==> src/rtl/watch_mode_ctrl.sv <==
// Watch user-interface controller: button sync/edge detect, mode FSM, set pulses,
// stopwatch controls, SET timeout and blink. Auto-repeat is built only with WATCH_AUTOREPEAT_EN.
module watch_mode_ctrl #(
  parameter int unsigned REPEAT_DELAY  = 8,
  parameter int unsigned REPEAT_PERIOD = 2,
  parameter int unsigned TIMEOUT       = 64,
  parameter int unsigned BLINK_HALF    = 4
) (
  input  logic       Clk,
  input  logic       reset_n,
  input  logic       mode_btn,
  input  logic       set_btn,
  input  logic       up_btn,
  input  logic       down_btn,
  output logic [1:0] mode,
  output logic       clock_enable,
  output logic       min_inc,
  output logic       min_dec,
  output logic       hour_inc,
  output logic       hour_dec,
  output logic       sw_run,
  output logic       sw_clear,
  output logic       blink
);

  localparam int unsigned B_MODE = 0;
  localparam int unsigned B_SET  = 1;
  localparam int unsigned B_UP   = 2;
  localparam int unsigned B_DOWN = 3;
  localparam int unsigned IW = (TIMEOUT > 1) ? $clog2(TIMEOUT) : 1;
  localparam int unsigned BW = (BLINK_HALF > 1) ? $clog2(BLINK_HALF) : 1;

  typedef enum logic [1:0] {
    ST_TIME      = 2'b00,
    ST_SET_HOUR  = 2'b01,
    ST_SET_MIN   = 2'b10,
    ST_STOPWATCH = 2'b11
  } state_e;

  state_e          state_q, state_d;
  logic [3:0]      btn_raw;
  logic [3:0]      sync1_q, sync2_q, edge_q, press_q;
  logic            clk_en_q, clk_en_d;
  logic            min_inc_q, min_inc_d, min_dec_q, min_dec_d;
  logic            hour_inc_q, hour_inc_d, hour_dec_q, hour_dec_d;
  logic            sw_run_q, sw_run_d, sw_clear_q, sw_clear_d;
  logic            blink_q, blink_d;
  logic [BW-1:0]   blink_cnt_q, blink_cnt_d;
  logic [IW-1:0]   idle_q, idle_d;
  logic            p_mode, p_set, p_up, p_down;
  logic            in_set, rpt_up, rpt_down;
  logic            ev_up, ev_down;
  logic            set_next, entering, set_pulse;

  assign btn_raw = {down_btn, up_btn, set_btn, mode_btn};

  // Press strobe is registered so every button reaches its output three edges after first sampling.
  always_ff @(posedge Clk or negedge reset_n) begin
    if (!reset_n) begin
      sync1_q <= '0;
      sync2_q <= '0;
      edge_q  <= '0;
      press_q <= '0;
    end else begin
      sync1_q <= btn_raw;
      sync2_q <= sync1_q;
      edge_q  <= sync2_q;
      press_q <= sync2_q & ~edge_q;
    end
  end

  assign p_mode = press_q[B_MODE];
  assign p_set  = press_q[B_SET] & ~press_q[B_MODE];
  assign p_up   = press_q[B_UP] & ~press_q[B_MODE] & ~press_q[B_SET] & ~press_q[B_DOWN];
  assign p_down = press_q[B_DOWN] & ~press_q[B_MODE] & ~press_q[B_SET] & ~press_q[B_UP];
  assign in_set = (state_q == ST_SET_HOUR) || (state_q == ST_SET_MIN);

`ifdef WATCH_AUTOREPEAT_EN
  localparam int unsigned RPT_MAX = (REPEAT_DELAY > REPEAT_PERIOD) ? REPEAT_DELAY : REPEAT_PERIOD;
  localparam int unsigned RW = (RPT_MAX > 1) ? $clog2(RPT_MAX) : 1;

  logic          rpt_act_q, rpt_act_d, rpt_btn_q, rpt_btn_d, rpt_first_q, rpt_first_d;
  logic [RW-1:0] rpt_cnt_q, rpt_cnt_d, rpt_thr;
  logic          rpt_held, rpt_fire;

  assign rpt_held = rpt_btn_q ? sync2_q[B_DOWN] : sync2_q[B_UP];
  assign rpt_thr  = rpt_first_q ? RW'(REPEAT_DELAY - 1) : RW'(REPEAT_PERIOD - 1);
  assign rpt_fire = rpt_act_q & rpt_held & ~(|press_q) & in_set & (rpt_cnt_q == rpt_thr);
  assign rpt_up   = rpt_fire & ~rpt_btn_q;
  assign rpt_down = rpt_fire & rpt_btn_q;

  always_comb begin
    rpt_act_d   = rpt_act_q;
    rpt_btn_d   = rpt_btn_q;
    rpt_first_d = rpt_first_q;
    rpt_cnt_d   = rpt_cnt_q;
    if (in_set && (p_up || p_down)) begin
      rpt_act_d   = 1'b1;
      rpt_btn_d   = p_down;
      rpt_first_d = 1'b1;
      rpt_cnt_d   = '0;
    end else if (!rpt_act_q || (|press_q) || !rpt_held || (state_d != state_q)) begin
      rpt_act_d   = 1'b0;
      rpt_first_d = 1'b0;
      rpt_cnt_d   = '0;
    end else if (rpt_fire) begin
      rpt_first_d = 1'b0;
      rpt_cnt_d   = '0;
    end else begin
      rpt_cnt_d   = rpt_cnt_q + RW'(1);
    end
  end

  always_ff @(posedge Clk or negedge reset_n) begin
    if (!reset_n) begin
      rpt_act_q   <= 1'b0;
      rpt_btn_q   <= 1'b0;
      rpt_first_q <= 1'b0;
      rpt_cnt_q   <= '0;
    end else begin
      rpt_act_q   <= rpt_act_d;
      rpt_btn_q   <= rpt_btn_d;
      rpt_first_q <= rpt_first_d;
      rpt_cnt_q   <= rpt_cnt_d;
    end
  end
`else
  // Repeat timing has no effect when auto-repeat is compiled out.
  assign rpt_up   = 1'b0 & (REPEAT_DELAY != 0);
  assign rpt_down = 1'b0 & (REPEAT_PERIOD != 0);
`endif

  assign ev_up   = in_set & (p_up | rpt_up);
  assign ev_down = in_set & (p_down | rpt_down);

  always_comb begin
    state_d    = state_q;
    sw_run_d   = sw_run_q;
    min_inc_d  = 1'b0;
    min_dec_d  = 1'b0;
    hour_inc_d = 1'b0;
    hour_dec_d = 1'b0;
    sw_clear_d = 1'b0;
    case (state_q)
      ST_TIME: begin
        if (p_mode)     state_d = ST_STOPWATCH;
        else if (p_set) state_d = ST_SET_HOUR;
      end
      ST_SET_HOUR: begin
        if (p_mode)                            state_d    = ST_TIME;
        else if (p_set)                        state_d    = ST_SET_MIN;
        else if (ev_up)                        hour_inc_d = 1'b1;
        else if (ev_down)                      hour_dec_d = 1'b1;
        else if (idle_q == IW'(TIMEOUT - 1))   state_d    = ST_TIME;
      end
      ST_SET_MIN: begin
        if (p_mode)                            state_d   = ST_TIME;
        else if (p_set)                        state_d   = ST_TIME;
        else if (ev_up)                        min_inc_d = 1'b1;
        else if (ev_down)                      min_dec_d = 1'b1;
        else if (idle_q == IW'(TIMEOUT - 1))   state_d   = ST_TIME;
      end
      ST_STOPWATCH: begin
        if (p_mode)                    state_d    = ST_TIME;
        else if (p_set)                sw_run_d   = ~sw_run_q;
        else if (p_down && !sw_run_q)  sw_clear_d = 1'b1;
      end
      default: state_d = ST_TIME;
    endcase

    clk_en_d  = (state_d != ST_STOPWATCH);
    set_next  = (state_d == ST_SET_HOUR) || (state_d == ST_SET_MIN);
    entering  = set_next && (state_d != state_q);
    set_pulse = min_inc_d | min_dec_d | hour_inc_d | hour_dec_d;

    idle_d      = '0;
    blink_d     = 1'b0;
    blink_cnt_d = '0;
    if (set_next) begin
      if (entering || set_pulse) begin
        blink_d = 1'b1;
      end else begin
        idle_d = idle_q + IW'(1);
        if (blink_cnt_q == BW'(BLINK_HALF - 1)) begin
          blink_d = ~blink_q;
        end else begin
          blink_d     = blink_q;
          blink_cnt_d = blink_cnt_q + BW'(1);
        end
      end
    end
  end

  always_ff @(posedge Clk or negedge reset_n) begin
    if (!reset_n) begin
      state_q     <= ST_TIME;
      clk_en_q    <= 1'b1;
      min_inc_q   <= 1'b0;
      min_dec_q   <= 1'b0;
      hour_inc_q  <= 1'b0;
      hour_dec_q  <= 1'b0;
      sw_run_q    <= 1'b0;
      sw_clear_q  <= 1'b0;
      blink_q     <= 1'b0;
      blink_cnt_q <= '0;
      idle_q      <= '0;
    end else begin
      state_q     <= state_d;
      clk_en_q    <= clk_en_d;
      min_inc_q   <= min_inc_d;
      min_dec_q   <= min_dec_d;
      hour_inc_q  <= hour_inc_d;
      hour_dec_q  <= hour_dec_d;
      sw_run_q    <= sw_run_d;
      sw_clear_q  <= sw_clear_d;
      blink_q     <= blink_d;
      blink_cnt_q <= blink_cnt_d;
      idle_q      <= idle_d;
    end
  end

  assign mode         = state_q;
  assign clock_enable = clk_en_q;
  assign min_inc      = min_inc_q;
  assign min_dec      = min_dec_q;
  assign hour_inc     = hour_inc_q;
  assign hour_dec     = hour_dec_q;
  assign sw_run       = sw_run_q;
  assign sw_clear     = sw_clear_q;
  assign blink        = blink_q;

endmodule

==> config.mk <==
export PLATFORM = ihp-sg13g2
export DESIGN_NAME = watch_mode_ctrl
export DESIGN_NICKNAME = d
export VERILOG_FILES = /design/src/rtl/watch_mode_ctrl.sv
export SDC_FILE = /design/constraint.sdc
export NUM_CORES = 1
export LEC_CHECK = 0
export ABC_AREA = 1
export BUFFER_PORTS_ARGS = -buffer_cell sg13g2_buf_1
export CORE_MARGIN = 24
export CORE_UTILIZATION = 50
export CTS_CLUSTER_DIAMETER = 200
export DETAILED_ROUTE_END_ITERATION = 10
export PLACE_DENSITY_LB_ADDON = 0.15
export SLEW_MARGIN = 20
export SYNTH_ARGS = -nofsm -noshare
export SYNTH_HDL_FRONTEND = slang
export SYNTH_SLANG_ARGS = --single-unit
==> constraint.sdc <==
create_clock -name Clk -period 1.29 [get_ports Clk]
set_clock_uncertainty 0.05 [all_clocks]
set_input_delay 0.129 -clock Clk [delete_from_list [all_inputs] [get_ports Clk]]
set_output_delay 0.129 -clock Clk [all_outputs]
set_load 0.02 [all_outputs]
# [Yosys cells after proc, flatten, opt, wreduce, memory -nomap -nowiden]
# Cells that the tools add are included.
[op_classes] addsub=2 n_eq_ne=10 n_mux=34 bitwise=20 n_reduce_logical=8
[ops] op="$mux 2" count=13
[ops] op="$mux 1" count=18
[ops] op="$mux 6" count=2
[ops] op="$and 1x1->1" count=9
[ops] op="$eq 2x2->1 const B" count=4
[ops] op="$pmux 2 s4" count=1
[ops] op="$add 6x1->6 const B" count=1
[ops] op="$eq 6x6->1 const B" count=1
[ops] op="$not 1->1" count=6
[ops] op="$and 4x4->4" count=1
[ops] op="$eq 2x1->1 const B" count=2
[ops] op="$not 4->4" count=1
[ops] op="$logic_or 1x1->1" count=3
[ops] op="$ne 3x1->1 const B" count=1
[ops] op="$or 1x1->1" count=3
[ops] op="$reduce_and 3->1" count=1
[ops] op="$add 2x1->2 const B" count=1
[ops] op="$logic_and 1x1->1" count=2
[ops] op="$logic_not 2->1" count=1
[ops] op="$ne 2x2->1" count=1
[ops] op="$ne 2x2->1 const B" count=1
[ops] op="$logic_not 1->1" count=1
[word_totals] ff_bits=34 input_bits=6 output_inout_bits=10 word_cells=89

# [Logic depth before layout (Yosys ltp)]
# Gate-level depths: netlist of the first run.
[depth] depth_word=16 depth_mapped=15 mapped_depth_nobuf=14

# [Worst setup path after synthesis of the first run]
# Ideal clock, no wire load.
[synth_timing] kind="reg-to-reg" from="register state_q[1], in the netlist mode[1]" to="register blink_cnt_q[0]" setup_ns=0.119 arrival_time_ns=1.101 required_ns=1.121 setup_slack_ns=0.020 stages_incl_launch_ff=14 path_buffers=1 synth_period_minus_slack_ns=1.270 path_cell_list="dfrbpq_1 -> nand2_1 -> nand2_1 -> nand2_1 -> nand2_2 -> nand2_2 -> nand2_2 -> nand2_2 -> nand3_1 -> nand2_2 -> inv_2 -> nand3b_1 -> buf_4 -> nor2_2"
[synth_between] elab_chain_cells=14 word_cells_on_any_way=40 cone_classes="eq/ne: 6; mux: 24; bitwise: 5; reduce/logical: 5"
[synth_lines] element="start: declaration" line_no="40" text="state_e state_q, state_d;"
[synth_lines] element="start signal: assignment" line_no="208" text="state_q <= state_d;"
[synth_lines] element="$eq 2x1->1 / $eq 2x2->1 (equally long branches)" line_no="76, 144"
[synth_lines] element="$logic_or 1x1->1" line_no="76" text="assign in_set = (state_q == ST_SET_HOUR) || (state_q == ST_SET_MIN);"
[synth_lines] element="$and 1x1->1" line_no="134" text="assign ev_down = in_set & (p_down | rpt_down);"
[synth_lines] element="$mux 2 / $mux 1 (equally long branches)" line_no="153, 160"
[synth_lines] element="$mux 2 / $mux 1 (equally long branches)" line_no="152" text="else if (ev_up) hour_inc_d = 1'b1;"
[synth_lines] element="$mux 2 (tied with other cells)" line_no="158" text="else if (p_set) state_d = ST_TIME;"
[synth_lines] element="$mux 2 (tied with other cells)" line_no="157" text="if (p_mode) state_d = ST_TIME;"
[synth_lines] element="$pmux 2 s4 / $mux 1 (equally long branches)" line_no="144" text="case (state_q)"
[synth_lines] element="$eq 2x1->1 (tied with other cells)" line_no="172" text="set_next = (state_d == ST_SET_HOUR) || (state_d == ST_SET_MIN);"
[synth_lines] element="$logic_or 1x1->1 / $or 1x1->1 (equally long branches)" line_no="172, 174"
[synth_lines] element="$logic_and 1x1->1 / $or 1x1->1 (equally long branches)" line_no="173, 174"
[synth_lines] element="$logic_or 1x1->1" line_no="180" text="if (entering || set_pulse) begin"
[synth_lines] element="$mux 2" line_no="180"
[synth_lines] element="$mux 2 *" line_no="179" text="if (set_next) begin"
[synth_lines] element="net blink_cnt_d[0]" line_no="48" text="logic [BW-1:0] blink_cnt_q, blink_cnt_d;"
[synth_lines] element="end signal: assignment" line_no="217" text="blink_cnt_q <= blink_cnt_d;"
[synth_lines] element="end: declaration" line_no="48"
# The timed path passes the listed nets; every way through them passes the cells marked *.
# A chain may end at the register's enable or synchronous reset.

# [Final worst setup path of the first run]
[layout_timing] from="register idle_q[0]" to="register idle_q[3]"
[layout_between] elab_chain_cells=13 word_cells_on_any_way=18 cone_classes="add/sub: 1; eq/ne: 4; mux: 10; reduce/logical: 3"
[layout_lines] element="start: declaration" line_no="49" text="logic [IW-1:0] idle_q, idle_d;"
[layout_lines] element="start signal: assignment" line_no="218" text="idle_q <= idle_d;"
[layout_lines] element="$eq 6x6->1 *" line_no="154, 161"
[layout_lines] element="$mux 2 *" line_no="154, 161"
[layout_lines] element="$mux 2 *" line_no="153" text="else if (ev_down) hour_dec_d = 1'b1;"
[layout_lines] element="$mux 2 *" line_no="152"
[layout_lines] element="$mux 2, on equally long branches" line_no="158, 151"
[layout_lines] element="$mux 2, on equally long branches" line_no="157, 150"
[layout_lines] element="$pmux 2 s4 *" line_no="144"
[layout_lines] element="net state_d[0]" line_no="40"
[layout_lines] element="$eq 2x1->1 / $eq 2x2->1 (equally long branches)" line_no="172"
[layout_lines] element="$logic_or 1x1->1" line_no="172"
[layout_lines] element="$logic_and 1x1->1" line_no="173" text="entering = set_next && (state_d != state_q);"
[layout_lines] element="$logic_or 1x1->1" line_no="180"
[layout_lines] element="$mux 6" line_no="180"
[layout_lines] element="$mux 6 *" line_no="179"
[layout_lines] element="net idle_d[3]" line_no="49"
# Marks and branches as above.

==> results of run 1 <==
## registers in the layout (all words and copies together) (netlist names), 2 cells and up
register and count:
idle_q 6, edge_q 4, press_q 4, sync1_q 4, sync2_q 4, blink_cnt_q 2, mode 2
## stage by stage
step           hold WS, ps  setup slack, ps  cell area (um2)
2_1_floorplan        111.2            19.75             2384
3_3_place_gp         135.1            21.04             2640
3_5_place_dp         134.2           -33.53             2640
4_1_cts              117.1           -38.74             2921
5_1_grt              98.98           -163.8             3012
6_report             119.2           -73.29             3012
## worst max-delay path by stage
| stage | from | end | cells after the start |
|---|---|---|---|
| after floorplan | mode[1]$_DFF_PN0_ | blink_cnt_q[0]$_DFF_PN0_ | 13 |
| after global placement | press_q[0]$_DFF_PN0_ | idle_q[5]$_DFF_PN0_ | 13 |
| after detailed placement | idle_q[0]$_DFF_PN0_ | idle_q[0]$_DFF_PN0_ | 15 |
| after CTS | idle_q[0]$_DFF_PN0_ | idle_q[0]$_DFF_PN0_ | 15 |
| after global routing | idle_q[0]$_DFF_PN0_ | idle_q[3]$_DFF_PN0_ | 15 |
| final | idle_q[0]$_DFF_PN0_ | idle_q[3]$_DFF_PN0_ | 14 |
## critical path, cell delays in order, from the launching register on
cell and delay [ps]:
dfrbpq_2 210, nand2_2 60, nor2b_2 60, nand3_1 110, nor2b_2 70, nand2_2 70, buf_1 80, nand2_2 30
nand2_2 70, nand2_2 60, nand2_2 70, inv_2 40, nand3b_1 110, buf_8 120, nor2_2 50
## timing repair
action / 4_1_cts / 5_1_grt
pin swaps: 1 / 4
setup endpoints to repair: 8 / 10
resized for setup: 3 / 13
setup buffers: 12 / 7
hold buffers: 4 / 0
endpoints found under the hold margin: 4 / 0
## layer usage
metal	GRT usage	vias to the layer above	wire length [um]
Metal2	0.09848	364	1865
Metal4	0	0	54
Metal5	0	-	0
Metal3	0.05569	10	1364
Metal1	-	512	-
## cells by family (layout without fill, tap and decap cells)
logic type | Yosys count | in the layout | synth area share
simple gates | 58 | 58 | 0.2260
buf+inv | 10 | 81 | 0.02740
xor+xnor | 6 | 6 | 0.03653
flops | 34 | 34 | 0.6986
compound gates | 3 | 3 | 0.01142
## area by class of cell
cell class,instances,area [um2],share of cell area
clock buffer,9,81.65,0.02711
clock inverter,6,32.66,0.01084
inverter,9,50.80,0.01687
multi-input combinational,67,696.7,0.2313
sequential,34,1673,0.5554
timing repair buffer,57,477.2,0.1584
## cell usage after synthesis
cell type and instances:
a21oi_1 2, inv_2 1, nor2b_2 3, buf_4 1, nand2_2 9, nand3_1 4, xor2_1 1, nor2_2 8
nor2b_1 12, xnor2_1 5, inv_1 8, nor2_1 6, nor3_1 3, nand3b_1 1, nand2_1 12, dfrbpq_1 34
o21ai_1 1
## power by group through the flow
stage / Clock, mW / Combinational [mW] / Sequential [mW]
6_report: 0.388 / 0.676 / 1.63
5_1_grt: 0.450 / 0.753 / 1.63
4_1_cts: 0.398 / 0.631 / 1.62
3_5_place_dp: 0 / 0.527 / 1.65
3_3_place_gp: 0 / 0.512 / 1.64
2_1_floorplan: 0 / 0.325 / 1.68
## layout by cell type (no fill, tap or decap)
cell	count
a21oi_1	2
buf_1	49
buf_2	11
buf_4	1
buf_8	1
dfrbpq_1	30
dfrbpq_2	4
dlygate4sd3_1	4
inv_1	14
inv_2	1
nand2_1	7
nand2_2	14
nand3_1	4
nand3b_1	1
nor2_1	6
nor2_2	8
nor2b_1	9
nor2b_2	6
nor3_1	1
nor3_2	2
o21ai_1	1
xnor2_1	5
xor2_1	1
==> flow_metrics.env, run 1 <==
export IMPL_drive_gt1_frac=0.2637
export IMPL_ir_worst_vdd_uv=8654
export IMPL_cp_max_fo=8
export IMPL_avgViaCountPerCell=4.868
export IMPL_die_y_um=117.1
export IMPL_p_int_mw=2.040
export IMPL_hold_viol=0
export IMPL_clockBufferDepth=2
export IMPL_cts_buffers=9
export IMPL_finalSetupTns_ps=-599.2
export IMPL_cts_sinks=34
export IMPL_setup_viol=10
export IMPL_synth_cells=111
export IMPL_rsz0062_at_grt="yes"
export IMPL_fmax_ghz=0.7335
export IMPL_cp_required_ps=1360
export IMPL_p_switching_mw=0.6509
export IMPL_r2r_slack_ps=-70
export IMPL_nNetsFinal=184
export IMPL_ys_types=17
export IMPL_gp_congestion=0.5035
export IMPL_row_count=17
export IMPL_yosysTopAreaCell="dfrbpq_1"
export IMPL_cts_clk_slew_worst_paths_ps=60
export IMPL_avgSynthCellArea_um2=21.48
export IMPL_tightest_slew_ps=214.3
export IMPL_period_share=1.057
export IMPL_n_antenna_cell=0
export IMPL_clkLatencyLatePin_ps=250
export IMPL_worstRegToRegCells=14
export IMPL_cts_root_buf="buf_2"
export IMPL_comb_power_share=0.251
export IMPL_drtAntennaViolNets=0
export IMPL_power_mw=2.691
export IMPL_sequentialPowerShare=0.605
export IMPL_yosysTopAreaCellShare=0.6986
export IMPL_hpwlAfterDp_mm=2.315
export IMPL_failed_checks="setup timing"
export IMPL_htree_levels=3
export IMPL_p_leak_nw=102.9
export IMPL_fillerInstances=219
export IMPL_wl_mm=3.284
export IMPL_pin_count=16
export IMPL_fin_crit_ps=1363
export IMPL_r2r_start="idle_q[0]$_DFF_PN0_"
export IMPL_area_growth_pct=26.33
export IMPL_drtPass1Iterations=4
export IMPL_layout_setup_ws_ps=-73.29
export IMPL_min_path_type="in -> async"
export IMPL_grt_max_degree=9
export IMPL_clkPwrFrac=0.144
export IMPL_cp_arrival_ps=1430
export IMPL_place_inst=145
export IMPL_worstReg2RegEnd="idle_q[3]$_DFF_PN0_"
export IMPL_cts_tree="built"
export IMPL_grt_pass1_vias=915
export IMPL_switching_share=0.2419
export IMPL_ys_seq_area_frac=0.6986
export IMPL_ys_ff_latch=34
export IMPL_taps=0
export IMPL_dieArea_mm2=0.01370
export IMPL_syn_nets=117
export IMPL_cp_start_kind="flip-flop"
export IMPL_drt_initial_drc_count=65
export IMPL_end_kind="flip-flop"
export IMPL_start_util=0.5405
export IMPL_grt_pass1_wl_mm=5.479
export IMPL_finalMaxSlewViolations=0
export IMPL_grt_ovfl_total=0
export IMPL_routedWlPerCell_um=18.04
export IMPL_final_cells=182
export IMPL_fanout_violations=0
export IMPL_slew_headroom=0.9145
export IMPL_grt_usage=0.03727
export IMPL_core_area_mm2=0.004411
export IMPL_crit_type="reg -> reg"
export IMPL_postLayoutCoreUtil=0.6828
export IMPL_antenna_found_initial=0
export IMPL_synth_area_top_cells="dfrbpq_1 70%, nor2b_1 4.6%, nand2_2 4.1%, nand2_1 3.7%, nor2_2 3.7%"
export IMPL_drc=0
export IMPL_numPortBuffers=15
export IMPL_drv_cap=0
export IMPL_p_per_area_mw_per_mm2=893.5
export IMPL_status="finished with violations"
export IMPL_yosysWarnings=1
export IMPL_syn_cell_area_mm2=0.002384
export IMPL_vias=886
export IMPL_dieWidth_um=117.1
Power figures use the tool's default switching activity.
==> run 2: changes to the inputs <==
SKIP_CTS_REPAIR_TIMING = 1   (was default)
==> run 2 against run 1 <==
  * The run still ends with setup timing unresolved
  * Count of clock-buffer cells in the layout is the same
  * First-iteration DRC count shrank 11%
  * Maximum frequency grew 1.6%
  * Utilization shrank 3.4 points
  * Power shrank 3.4%
  * Combinational power shrank 13%
  * Global-route usage shrank 0.19 points
  * Worst hold slack gained 1.4 ps
  * Sequential cell count is the same
  * Register-to-register slack gained 20 ps
==> flow_metrics.env, run 2 (synthesis results as in run 1) <==
export IMPL_gp_congestion=0.5035
export IMPL_p_switching_mw=0.6134
export IMPL_r2r_slack_ps=-50
export IMPL_worstRegToRegCells=15
export IMPL_grt_usage=0.03536
export IMPL_routedWlPerCell_um=18.54
export IMPL_clkLatencyLatePin_ps=240
export IMPL_rsz0062_at_grt="yes"
export IMPL_grt_pass1_wl_mm=5.162
export IMPL_fanout_violations=0
export IMPL_pin_count=16
export IMPL_drt_initial_drc_count=58
export IMPL_period_share=1.040
export IMPL_power_mw=2.599
export IMPL_drtAntennaViolNets=0
export IMPL_fin_crit_ps=1342
export IMPL_end_kind="flip-flop"
export IMPL_grt_ovfl_total=0
export IMPL_avgViaCountPerCell=4.922
export IMPL_hold_viol=0
export IMPL_cp_arrival_ps=1410
export IMPL_cts_root_buf="buf_2"
export IMPL_area_growth_pct=20.02
export IMPL_cts_buffers=9
export IMPL_finalMaxSlewViolations=0
export IMPL_dieArea_mm2=0.01370
export IMPL_comb_power_share=0.227
export IMPL_cp_max_fo=8
export IMPL_cp_required_ps=1360
export IMPL_p_int_mw=1.985
export IMPL_vias=822
export IMPL_ir_worst_vdd_uv=8460
export IMPL_cp_start_kind="flip-flop"
export IMPL_taps=0
export IMPL_core_area_mm2=0.004411
export IMPL_path_common_cell="nand2_2"
export IMPL_grt_pass1_vias=870
export IMPL_cts_tree="built"
export IMPL_sequentialPowerShare=0.625
export IMPL_final_common_cell="buf_1"
export IMPL_start_util=0.5405
export IMPL_p_per_area_mw_per_mm2=908.3
export IMPL_mostFrequentLayoutCells="35 x buf_1, 32 x dfrbpq_1, 14 x inv_1, 12 x nor2b_1, 12 x nand2_1"
export IMPL_drive_gt1_frac=0.2156
export IMPL_clkPwrFrac=0.148
export IMPL_row_count=17
export IMPL_failed_checks="setup timing"
export IMPL_dieWidth_um=117.1
export IMPL_min_path_type="in -> async"
export IMPL_htree_levels=3
export IMPL_switching_share=0.2361
export IMPL_tightest_slew_ps=211.1
export IMPL_n_antenna_cell=0
export IMPL_clockBufferDepth=2
export IMPL_cts_sinks=34
export IMPL_path_cells="nand2_2, nor2b_2, nand3_1, nor2b_2, nand2_2, nand2_2, nand2_2, nand2_2, nand2_2, nand2_2, nand2_2, inv_2, nand3b_1, buf_8, nor2_2"
export IMPL_drc=0
export IMPL_fmax_ghz=0.7452
export IMPL_cts_clk_slew_worst_paths_ps=60
export IMPL_die_y_um=117.1
export IMPL_nNetsFinal=169
export IMPL_wl_mm=3.096
export IMPL_numPortBuffers=15
export IMPL_crit_slowest_cell="dfrbpq_2"
export IMPL_hpwlAfterDp_mm=2.315
export IMPL_worstReg2RegEnd="idle_q[3]$_DFF_PN0_"
export IMPL_slew_headroom=0.9158
export IMPL_pre_cts_ws_ps=-33.53
export IMPL_critPathMaxStageDelay_ps=210
export IMPL_drv_cap=0
export IMPL_drtPass1Iterations=4
export IMPL_layout_setup_ws_ps=-51.90
export IMPL_antenna_found_initial=0
export IMPL_p_leak_nw=111.4
export IMPL_top_register="idle_q"
export IMPL_r2r_start="idle_q[0]$_DFF_PN0_"
export IMPL_fillerInstances=220
export IMPL_crit_type="reg -> reg"
export IMPL_grt_max_degree=9
export IMPL_setup_viol=8
export IMPL_status="finished with violations"
export IMPL_largest_register_ff_count=6
## run 2: cell types whose count changed in the layout (fill, tap and decap cells not counted), moves of 2 or more
cell      delta
buf_1       -14
dfrbpq_1     +2
dfrbpq_2     -2
nand2_1      +5
nand2_2      -5
nor2b_1      +3
nor2b_2      -3
## run 2: power by group through the flow
| stage | sequential [mW] | clock [mW] | combinational [mW] |
|---|---|---|---|
| finish | 1.62 | 0.384 | 0.591 |
| floorplan | 1.68 | 0 | 0.325 |
| global placement | 1.64 | 0 | 0.512 |
| global route | 1.63 | 0.449 | 0.663 |
| CTS | 1.62 | 0.398 | 0.534 |
| detailed placement | 1.65 | 0 | 0.527 |
## run 2: layout make-up
class                   count  area, um2  share of cell area
inverters                   9      50.80             0.01776
clock inverters             6      32.66             0.01141
repair buffers             42      366.5              0.1281
multi-input cells          67      660.4              0.2308
flip-flops and latches     34       1669              0.5834
clock buffers               9      81.65             0.02854
## run 2: per-layer routing
layer	wire length, um	up-vias	global-route usage
Metal5	0	-	0
Metal4	37	0	0
Metal3	1329	6	0.05465
Metal2	1729	338	0.09103
Metal1	-	478	-
## run 2: critical path, delay by kind of cell (launching register included)
kind                   cells  cell delay, ps
buffers and inverters      2             160
and+or+nand+nor           13             820
DFF                        1             210
## run 2: how the worst max path moves through the flow
stage                     cells past startpoint                       end            startpoint  slack [ps]
after detailed placement                     15       idle_q[0]$_DFF_PN0_   idle_q[0]$_DFF_PN0_         -30
after global placement                       13       idle_q[5]$_DFF_PN0_  press_q[0]$_DFF_PN0_          20
after floorplan                              13  blink_cnt_q[0]$_DFF_PN0_     mode[1]$_DFF_PN0_          20
final                                        15       idle_q[3]$_DFF_PN0_   idle_q[0]$_DFF_PN0_         -50
after CTS                                    15       idle_q[0]$_DFF_PN0_   idle_q[0]$_DFF_PN0_         -70
after global routing                         15       idle_q[3]$_DFF_PN0_   idle_q[0]$_DFF_PN0_        -150
## run 2: through the flow
step | instances | TNS (ps) | hold slack (ps) | area [um2] | util
floorplan | 111 | 0 | 111.2 | 2384 | -
global placement | 145 | 0 | 135.1 | 2640 | 0.5985
detailed placement | 145 | -192.1 | 134.2 | 2640 | 0.5985
CTS | 160 | -442.2 | -91.68 | 2754 | 0.6244
global route | 167 | -1252 | 98.46 | 2861 | 0.6487
finish | 167 | -354.5 | 120.6 | 2861 | 0.6487
==> run 3: changes to the inputs <==
SETUP_SLACK_MARGIN = 0.1   (was default)
==> run 3 against run 2 <==
  * The run still ends with setup timing unresolved
  * Final cell count decreased by 0.60%
  * Global-route usage decreased by 0.30 points
  * Utilization increased by 0.41 points
  * Maximum frequency decreased by 2.8%
  * Count of clock-buffer cells in the layout unchanged
  * Combinational power about the same
  * Die area unchanged
  * Critical path type unchanged
==> flow_metrics.env, run 3 (synthesis results as in run 1) <==
export IMPL_drc=0
export IMPL_fin_crit_ps=1380
export IMPL_fillerInstances=204
export IMPL_grt_pass1_vias=813
export IMPL_crit_type="reg -> reg"
export IMPL_cp_arrival_ps=1440
export IMPL_power_mw=2.606
export IMPL_htree_levels=3
export IMPL_critPathMaxStageDelay_ps=210
export IMPL_drtAntennaViolNets=0
export IMPL_numPortBuffers=15
export IMPL_design_area_mm2=0.002879
export IMPL_p_per_area_mw_per_mm2=905.1
export IMPL_fanout_violations=0
export IMPL_drive_gt1_frac=0.2771
export IMPL_r2r_start="idle_q[0]$_DFF_PN0_"
export IMPL_n_antenna_cell=0
export IMPL_largest_register_ff_count=6
export IMPL_clkPwrFrac=0.144
export IMPL_row_count=17
export IMPL_top_register="idle_q"
export IMPL_cp_start_kind="flip-flop"
export IMPL_dieArea_mm2=0.01370
export IMPL_postLayoutCoreUtil=0.6528
export IMPL_path_buf_inv=2
export IMPL_end_kind="flip-flop"
export IMPL_hold_viol=0
export IMPL_cts_root_buf="buf_2"
export IMPL_fmax_ghz=0.7244
export IMPL_drv_cap=0
export IMPL_cts_tree="built"
export IMPL_rsz0062_at_grt="yes"
export IMPL_drt_initial_drc_count=45
export IMPL_clkLatencyLatePin_ps=230
export IMPL_grt_max_degree=9
export IMPL_comb_power_share=0.226
export IMPL_gp_congestion=0.5041
export IMPL_grt_usage=0.03234
export IMPL_area_growth_pct=20.78
export IMPL_grt_pass1_wl_mm=4.766
export IMPL_path_common_cell="nand2_2"
export IMPL_p_int_mw=1.987
export IMPL_cp_endpoint="blink_cnt_q[1]$_DFF_PN0_"
export IMPL_cp_max_fo=8
export IMPL_taps=0
export IMPL_setup_viol=8
export IMPL_avgViaCountPerCell=5.253
export IMPL_finalMaxSlewViolations=0
export IMPL_p_switching_mw=0.6197
export IMPL_sequentialPowerShare=0.630
export IMPL_cp_required_ps=1350
export IMPL_cts_sinks=34
export IMPL_antenna_found_initial=0
export IMPL_p_leak_nw=114.2
export IMPL_r2r_slack_ps=-90
export IMPL_nNetsFinal=168
export IMPL_vias=872
export IMPL_post_dp_cell_area_mm2=0.002598
export IMPL_layout_setup_ws_ps=-90.49
export IMPL_drtPass1Iterations=4
export IMPL_switching_share=0.2378
export IMPL_mostFrequentLayoutCells="36 x buf_1, 27 x dfrbpq_1, 15 x nand2_2, 14 x inv_1, 11 x nor2b_1"
export IMPL_crit_cells=15
export IMPL_die_y_um=117.1
export IMPL_hpwlAfterDp_mm=2.133
export IMPL_finalSetupTns_ps=-691.9
export IMPL_pre_cts_ws_ps=-16.96
export IMPL_worstRegToRegCells=15
export IMPL_failed_checks="setup timing"
export IMPL_core_area_mm2=0.004411
export IMPL_crit_slowest_cell="dfrbpq_2"
export IMPL_period_share=1.070
export IMPL_wl_mm=3.118
export IMPL_min_path_type="reg -> reg"
export IMPL_final_common_cell="buf_1"
export IMPL_cts_buffers=9
export IMPL_dieWidth_um=117.1
export IMPL_worstReg2RegEnd="blink_cnt_q[1]$_DFF_PN0_"
export IMPL_clockBufferDepth=2
export IMPL_start_util=0.5405
export IMPL_grt_ovfl_total=0
export IMPL_slew_headroom=0.9191
export IMPL_tightest_slew_ps=202.9
export IMPL_path_cells="nand2_2, nor2b_2, nand3_1, nor2b_2, nand2_2, nand2_2, nand2_2, nand2_2, nand2_2, nand2_2, nand2_2, inv_2, nand3b_1, buf_8, nor2_2"
export IMPL_cts_clk_slew_worst_paths_ps=60
export IMPL_pin_count=16
export IMPL_cp_top_family="simple AND/OR/NAND/NOR gates"
export IMPL_routedWlPerCell_um=18.78
export IMPL_ir_worst_vdd_uv=9547
export IMPL_status="finished with violations"
export IMPL_crit_start="idle_q[0]$_DFF_PN0_"
==> run 3: area by class of cell <==
class	count	area, um2	share of cell area
clock buffer	9	81.65	0.02836
clock inverter	6	32.66	0.01134
inverter	9	50.80	0.01764
multi-input combinational	67	685.8	0.2382
sequential	34	1678	0.5829
timing repair buffer	41	350.2	0.1216
==> run 3: worst min-delay path by stage <==
stage,end,cells past startpoint,startpoint
global placement,sync2_q[2]$_DFF_PN0_,0,sync1_q[2]$_DFF_PN0_
detailed placement,sync2_q[2]$_DFF_PN0_,0,sync1_q[2]$_DFF_PN0_
global route,sync2_q[2]$_DFF_PN0_,0,sync1_q[2]$_DFF_PN0_
finish,sync2_q[2]$_DFF_PN0_,0,sync1_q[2]$_DFF_PN0_
floorplan,sync1_q[0]$_DFF_PN0_,0,mode_btn
CTS,sync1_q[2]$_DFF_PN0_,1,up_btn
==> run 3: through the flow <==
step | hold slack (ps) | std cells
2_1_floorplan | 111.2 | 111
3_3_place_gp | 134.4 | 139
3_5_place_dp | 135.9 | 139
4_1_cts | -83.85 | 154
5_1_grt | 153.0 | 166
6_report | 149.1 | 166
==> run 3: power groups by stage <==
stage	Combinational, mW	Clock [mW]	Sequential (mW)
detailed placement	0.496	0	1.67
global placement	0.485	0	1.66
global route	0.656	0.439	1.65
CTS	0.499	0.391	1.64
finish	0.588	0.375	1.64
floorplan	0.328	0	1.69
==> run 3: layer usage <==
| layer | track usage | part of all wire | vias up | wire length, um |
|---|---|---|---|---|
| Metal4 | 0 | 0.046 | 0 | 144 |
| Metal2 | 0.08020 | 0.52 | 372 | 1621 |
| Metal1 | - | - | 474 | - |
| Metal3 | 0.05232 | 0.43 | 26 | 1352 |
| Metal5 | 0 | 0 | - | 0 |
